$ cat config.mk
export PLATFORM = ihp-sg13g2
export DESIGN_NAME = regfile_sb_flat
export DESIGN_NICKNAME = d
export VERILOG_FILES = /design/src/rtl/regfile_sb_if.sv /design/src/rtl/regfile_sb.sv /design/src/flat_wrapper.sv
export SDC_FILE = /design/constraint.sdc
export NUM_CORES = 2
export LEC_CHECK = 0
export BUFFER_PORTS_ARGS = -buffer_cell sg13g2_buf_2
export CAP_MARGIN = 20
export CORE_MARGIN = 20
export CORE_UTILIZATION = 60
export CTS_CLUSTER_DIAMETER = 40
export DETAILED_ROUTE_END_ITERATION = 12
export GPL_TIMING_DRIVEN = 0
export PLACE_DENSITY = 0.79
export SKIP_CTS_REPAIR_TIMING = 1
export SLEW_MARGIN = 20
export SYNTH_ARGS = -nofsm -noshare
export SYNTH_HDL_FRONTEND = slang
export SYNTH_SLANG_ARGS = --single-unit
$ cat constraint.sdc
create_clock -name clk -period 2.3 [get_ports clk]
set_clock_uncertainty 0.2 [all_clocks]
set_input_delay 0.345 -clock clk [delete_from_list [all_inputs] [get_ports clk]]
set_output_delay 0.345 -clock clk [all_outputs]
set_load 0.02 [all_outputs]
$ cat src/rtl/regfile_sb_if.sv
`default_nettype none
// +----------------------------------------------------------------------------+
// | regfile_sb_if : decode-stage bus between the hazard unit and regfile_sb    |
// | Rev 1.0 - initial release                                                  |
// +----------------------------------------------------------------------------+
interface regfile_sb_if #(
  parameter int DATA_W = 32,
  parameter int ADDR_W = 5,
  parameter int NRD    = 2
);
  logic [NRD*ADDR_W-1:0] ra;
  logic [NRD*DATA_W-1:0] rd;
  logic [NRD-1:0]        rbusy;
  logic                  we;
  logic [ADDR_W-1:0]     wa;
  logic [DATA_W-1:0]     wd;
  logic                  iv;
  logic [ADDR_W-1:0]     ia;
  logic                  clr;
  logic                  rdy;

  modport master (output ra, we, wa, wd, iv, ia, clr, input rd, rbusy, rdy);
  modport slave  (input ra, we, wa, wd, iv, ia, clr, output rd, rbusy, rdy);
endinterface
`default_nettype wire

$ cat src/rtl/regfile_sb.sv
`default_nettype none
// +----------------------------------------------------------------------------+
// | regfile_sb : register file with write-through bypass, busy scoreboard and  |
// |              a DEPTH-cycle soft-clear sweep.                               |
// | Rev 1.0 - initial release                                                  |
// +----------------------------------------------------------------------------+
module regfile_sb #(
  parameter int DATA_W   = 32,
  parameter int ADDR_W   = 5,
  parameter int NRD      = 2,
  parameter int BYPASS   = 1,
  parameter int ZERO_REG = 1
) (
  input  wire logic   clk,
  input  wire logic   rst_n,
  regfile_sb_if.slave bus
);
  localparam int                c_DEPTH = 2 ** ADDR_W;
  localparam logic [ADDR_W-1:0] c_LAST  = {ADDR_W{1'b1}};

  typedef enum logic [0:0] {
    S_IDLE  = 1'b0,
    S_CLEAR = 1'b1
  } state_t;

  state_t              r_state;
  state_t              w_state_nxt;
  logic [ADDR_W-1:0]   r_idx;
  logic [ADDR_W-1:0]   w_idx_nxt;
  logic [DATA_W-1:0]   r_mem [c_DEPTH];
  logic [c_DEPTH-1:0]  r_busy;

  logic                w_idle;
  logic                w_wr_en;
  logic                w_iss_en;
  logic [NRD*DATA_W-1:0] w_rd;
  logic [NRD-1:0]      w_rbusy;

  assign w_idle   = (r_state == S_IDLE);
  assign w_wr_en  = w_idle && bus.we && !((ZERO_REG != 0) && (bus.wa == '0));
  assign w_iss_en = w_idle && bus.iv && !((ZERO_REG != 0) && (bus.ia == '0));

  always_ff @(posedge clk or negedge rst_n) begin
    if (!rst_n) begin
      r_state <= S_IDLE;
      r_idx   <= '0;
    end else begin
      r_state <= w_state_nxt;
      r_idx   <= w_idx_nxt;
    end
  end

  always_comb begin
    w_state_nxt = r_state;
    w_idx_nxt   = r_idx;
    case (r_state)
      S_IDLE: begin
        if (bus.clr) begin
          w_idx_nxt   = '0;
          w_state_nxt = S_CLEAR;
        end
      end
      S_CLEAR: begin
        w_idx_nxt = r_idx + 1'b1;
        if (r_idx == c_LAST) begin
          w_idx_nxt   = '0;
          w_state_nxt = S_IDLE;
        end
      end
      default: begin
        w_idx_nxt   = '0;
        w_state_nxt = S_IDLE;
      end
    endcase
  end

  // Issue is applied after the write-side clear so a same-address set wins.
  always_ff @(posedge clk or negedge rst_n) begin
    if (!rst_n) begin
      for (int i = 0; i < c_DEPTH; i++) begin
        r_mem[i] <= '0;
      end
      r_busy <= '0;
    end else if (!w_idle) begin
      r_mem[r_idx]  <= '0;
      r_busy[r_idx] <= 1'b0;
    end else begin
      if (w_wr_en) begin
        r_mem[bus.wa] <= bus.wd;
      end
      if (bus.we) begin
        r_busy[bus.wa] <= 1'b0;
      end
      if (w_iss_en) begin
        r_busy[bus.ia] <= 1'b1;
      end
    end
  end

  generate
    for (genvar k = 0; k < NRD; k++) begin : g_rd
      logic [ADDR_W-1:0] w_ra;
      logic              w_zero;
      logic              w_byp;

      assign w_ra   = bus.ra[k*ADDR_W +: ADDR_W];
      assign w_zero = (ZERO_REG != 0) && (w_ra == '0);
      assign w_byp  = (BYPASS != 0) && bus.we && (bus.wa == w_ra);

      assign w_rd[k*DATA_W +: DATA_W] = (!w_idle || w_zero) ? '0 :
                                        w_byp               ? bus.wd :
                                                              r_mem[w_ra];
      assign w_rbusy[k] = w_idle && !w_zero && !w_byp && r_busy[w_ra];
    end
  endgenerate

  assign bus.rd    = w_rd;
  assign bus.rbusy = w_rbusy;
  assign bus.rdy   = w_idle;

endmodule
`default_nettype wire

$ cat src/flat_wrapper.sv
// flat-port wrapper written by rule: the top's interface ports become plain ports
module regfile_sb_flat 
#(
  parameter int DATA_W   = 32,
  parameter int ADDR_W   = 5,
  parameter int NRD      = 2,
  parameter int BYPASS   = 1,
  parameter int ZERO_REG = 1
)
  (clk, rst_n, bus_ra, bus_we, bus_wa, bus_wd, bus_iv, bus_ia, bus_clr, bus_rd, bus_rbusy, bus_rdy);
  regfile_sb_if #(.DATA_W(DATA_W), .ADDR_W(ADDR_W), .NRD(NRD)) bus_i ();
  input  wire logic clk;
  input  wire logic rst_n;
  input wire logic [$bits(bus_i.ra)-1:0] bus_ra;
  input wire logic [$bits(bus_i.we)-1:0] bus_we;
  input wire logic [$bits(bus_i.wa)-1:0] bus_wa;
  input wire logic [$bits(bus_i.wd)-1:0] bus_wd;
  input wire logic [$bits(bus_i.iv)-1:0] bus_iv;
  input wire logic [$bits(bus_i.ia)-1:0] bus_ia;
  input wire logic [$bits(bus_i.clr)-1:0] bus_clr;
  output wire logic [$bits(bus_i.rd)-1:0] bus_rd;
  output wire logic [$bits(bus_i.rbusy)-1:0] bus_rbusy;
  output wire logic [$bits(bus_i.rdy)-1:0] bus_rdy;
  assign bus_i.ra = bus_ra;
  assign bus_i.we = bus_we;
  assign bus_i.wa = bus_wa;
  assign bus_i.wd = bus_wd;
  assign bus_i.iv = bus_iv;
  assign bus_i.ia = bus_ia;
  assign bus_i.clr = bus_clr;
  assign bus_rd = bus_i.rd;
  assign bus_rbusy = bus_i.rbusy;
  assign bus_rdy = bus_i.rdy;
  regfile_sb #(.DATA_W(DATA_W), .ADDR_W(ADDR_W), .NRD(NRD), .BYPASS(BYPASS), .ZERO_REG(ZERO_REG)) u_core (.clk(clk), .rst_n(rst_n), .bus(bus_i));
endmodule
==> summary.md <==
| Metric | Value |
|---|---|
| Drt pass-1 iters | 10 |
| Slack of the critical path | -0.4148 ns |
| Ys Warns | 1 |
| Crit path time final | 2.715 ns |
| Tot GR Track Use | ~27% |
| Syn_area_per_cell | around 20 µm² |
| Number of max-cap violations | 0 |
| F_max | roughly 370 MHz |
| DR vias/cell | 10.21 |
| Maximum vdd drop | about 8.4 mV |
| Initial DRC count | between 15000 and 20000 |
| Reg2reg setup slack | -0.22 ns |
| Synth Cell Area | ~0.11 mm² |
| Placer Congestion | 0.6429 |
| Gr ovfl total | 0 |
| CTS tree | done |
| Post-synthesis xor/xnor area fraction | 0.1544% |
| Max-fanout violation count | 2 |
| CP cell instances | buf_4, buf_8, buf_8, buf_4, buf_4, nand2_2, a21oi_2, nor3_2, a221oi_1, buf_2 |
| Die Area | approximately 0.22 mm² |
| Routed wire length | ~560000 µm |
| TritonCTS buffer count | between 200 and 300 |
| HP Class | input pin to register |
| Vias | between 70000 and 80000 |
| CP top delay family | buffers and inverters |
| Largest family of logic cells by synthesized area | multiplexers |
| P_leak | approximately 4400 nW |
| Core ar. | approximately 0.19 mm² |
| Slew HR | 77.45% |
| Clk Latency, worst-skew pair | about 0.44 ns |
| Sequential fraction of the synthesis area | a little under half |
| Share of cells above drive strength 1 | between 20 and 25% |
| Routed len/inst | around 79 µm |
| Clock Tree Root | buf_16 |
| Synthesized Nets | approximately 5800 |
| CP max stage cell | a221oi_1 |
| Final Hold Vio Count | 0 |
| Reg clk slew, reported paths | ~0.02 ns |
| Violated checks | max-fanout violations, negative setup slack |
| Syn-to-layout area delta | 28.07% |
| Die Y | approximately 470 µm |
| CP required | ~1.8 ns |
| Drt drc | 0 |
| Fin Hold WS | approximately 0.067 ns |
| Outcome | complete, but fails checks |
| Compound-Gate Fraction of Synth Area | 10.84% |
| Commonest non-fill, non-tap cell in the layout | nand2_1 |
| Fin nets | 7010 |
| Final setup viols | a little under 300 |
| Critical path class | input pin to output pin |
| H-Tree Level Count | 5 |
| Final worst path period share | 118.0% |
| Initial Util | 60.40% |
| CP Buf/Inv Count | 6 |
| Max FO, Critical Path | 8 |
| CP arrival | 2.17 ns |
| Worst Max-Slew Pin Slew | ~0.57 ns |
| Slowest stage delay, CP | 0.48 ns |
| HPWL after detailed placement | ~380000 µm |
| RSZ-0062 raised after global routing | true |
| Crit. End Element | output pin |
| Vias in the first global route | between 50000 and 60000 |
| Num Clock Sinks | 1062 |
| Antenna viol nets, final | 0 |
| Die width | around 470 µm |
| Initial antenna violation count | 1 |
| Power Density | approximately 500 mW/mm² |
| Io pins | roughly 120 |
| Final slew viol count | 0 |
| Most frequent cells in the layout | nand2_1, dfrbpq_1, buf_1 |
| Largest net degree at the start of global routing | 17 |
| Tapcell count | 0 |
| PortBufs | 72 |
| Simple-Gate Fraction of Synth Area | a little over a tenth |
| Multiplexer share of the synthesized area | a little over a fifth |
| Most frequent CP cell | buf_4 |
| Yosys reg bits | about 1100 |
| Post-Syn Instances | between 5000 and 6000 |
| Max clock buf depth | 4 |
| Site row count | between 100 and 150 |
| Unique masters post-synth | 36 |
| Global-route wire length before repair | 627400 µm |
| Setup TNS | -31.71 ns |
| Worst Setup Start Kind | input pin |
layout make-up:
cell class,count,area [µm²]
sequential,1062,52290
multi-input combinational,3523,49170
fill,5680,42290
clock buffer,323,13910
timing repair buffer,998,13900
buffer,691,12070
inverter,417,2273
clock inverter,113,838.3
antenna,7,38.10
metrics by stage:
stage                     utilization (%)  setup WS, ns  area (µm²)  total power [mW]  cells
after detailed placement            63.41        -2.558      118400             39.71   6449
after CTS                           71.30        -2.561      133200             67.04   6885
after floorplan                         -        0.3843      112800             35.73   5694
after global routing                77.34       -0.3891      144500             70.71   7127
final                               77.36       -0.4148      144500             70.82   7134
after global placement              60.75        -11.95      113500             39.70   5766
worst register-to-register path: stages, from the launching register on:
cell and delay [ns]:
dfrbpq_1 0.18, buf_8 0.09, buf_4 0.11, nor2b_2 0.08, buf_8 0.09, nand2_2 0.10, nor2_1 0.23, buf_8 0.16
buf_2 0.32, buf_8 0.18, buf_1 0.28, nand2_1 0.22, o21ai_1 0.12
flip-flops by register name (all words and copies together), names as in the netlist:
name	flops
u_core.r_state	1
u_core.r_busy	32
u_core.r_idx	5
u_core.r_mem	1024
layer usage:
| layer | GRT usage [%] | wire (µm) | up-vias |
|---|---|---|---|
| Metal1 | - | - | 24420 |
| Metal2 | 52.02 | 172000 | 32630 |
| Metal3 | 38.20 | 187400 | 11710 |
| Metal4 | 16.75 | 157800 | 4078 |
| Metal5 | 4.458 | 47160 | - |
where the power goes:
part           internal (mW)  total [mW]  switching [mW]
Sequential              28.9        30.8            1.99
Clock                   19.6        28.2            8.61
Combinational           5.00        11.8            6.80
Total                   53.4        70.8            17.4
logic make-up after synthesis:
logic type	count (synthesis)
xor+xnor	12
flops	1062
compound gates	1258
buf+inv	1109
simple gates	1569
mux	684
Yosys cell counts:
master       n  area, µm²
a21o_1       7      88.91
a21oi_1     63      571.5
a21oi_2      4      58.06
a221oi_1     5      72.58
a22oi_1    419       4546
and2_1      37      335.7
and3_1       3      38.10
buf_1      167       1212
buf_16       7      317.5
buf_2      157       1424
buf_4      167       2424
buf_8      194       4576
dfrbpq_1  1062      52030
inv_1      415       2259
inv_2        2      14.52
mux2_1     111       2014
mux4_1     573      21830
nand2_1   1043       7570
nand2_2      6      65.32
nand2b_1    77      698.5
nand3_1     92      834.6
nand3b_1     2      25.40
nand4_1     12      130.6
nor2_1     147       1067
nor2_2      15      163.3
nor2b_1     56      508.0
nor2b_2      9      114.3
nor3_1      32      290.3
nor3_2       6      97.98
nor4_1      19      206.8
nor4_2       2      43.55
o21ai_1    760       6895
or2_1        9      81.65
or3_1        2      25.40
xnor2_1      4      58.06
xor2_1       8      116.1
path summary, 6_finish.rpt:
kind / from / endpoint / cells past startpoint
min reg2reg: u_core.r_mem[1002] / u_core.r_mem[1002] / 1
min: bus_ia[3] / u_core.r_busy[16] / 4
max reg2reg: u_core.r_state / u_core.r_mem[859] / 12
max in group asynchronous: rst_n / u_core.r_mem[139] / 6
max: bus_ra[4] / bus_rd[26] / 10
min in group asynchronous: rst_n / u_core.r_mem[465] / 3
Note: power is estimated with default switching activity, not from simulation.
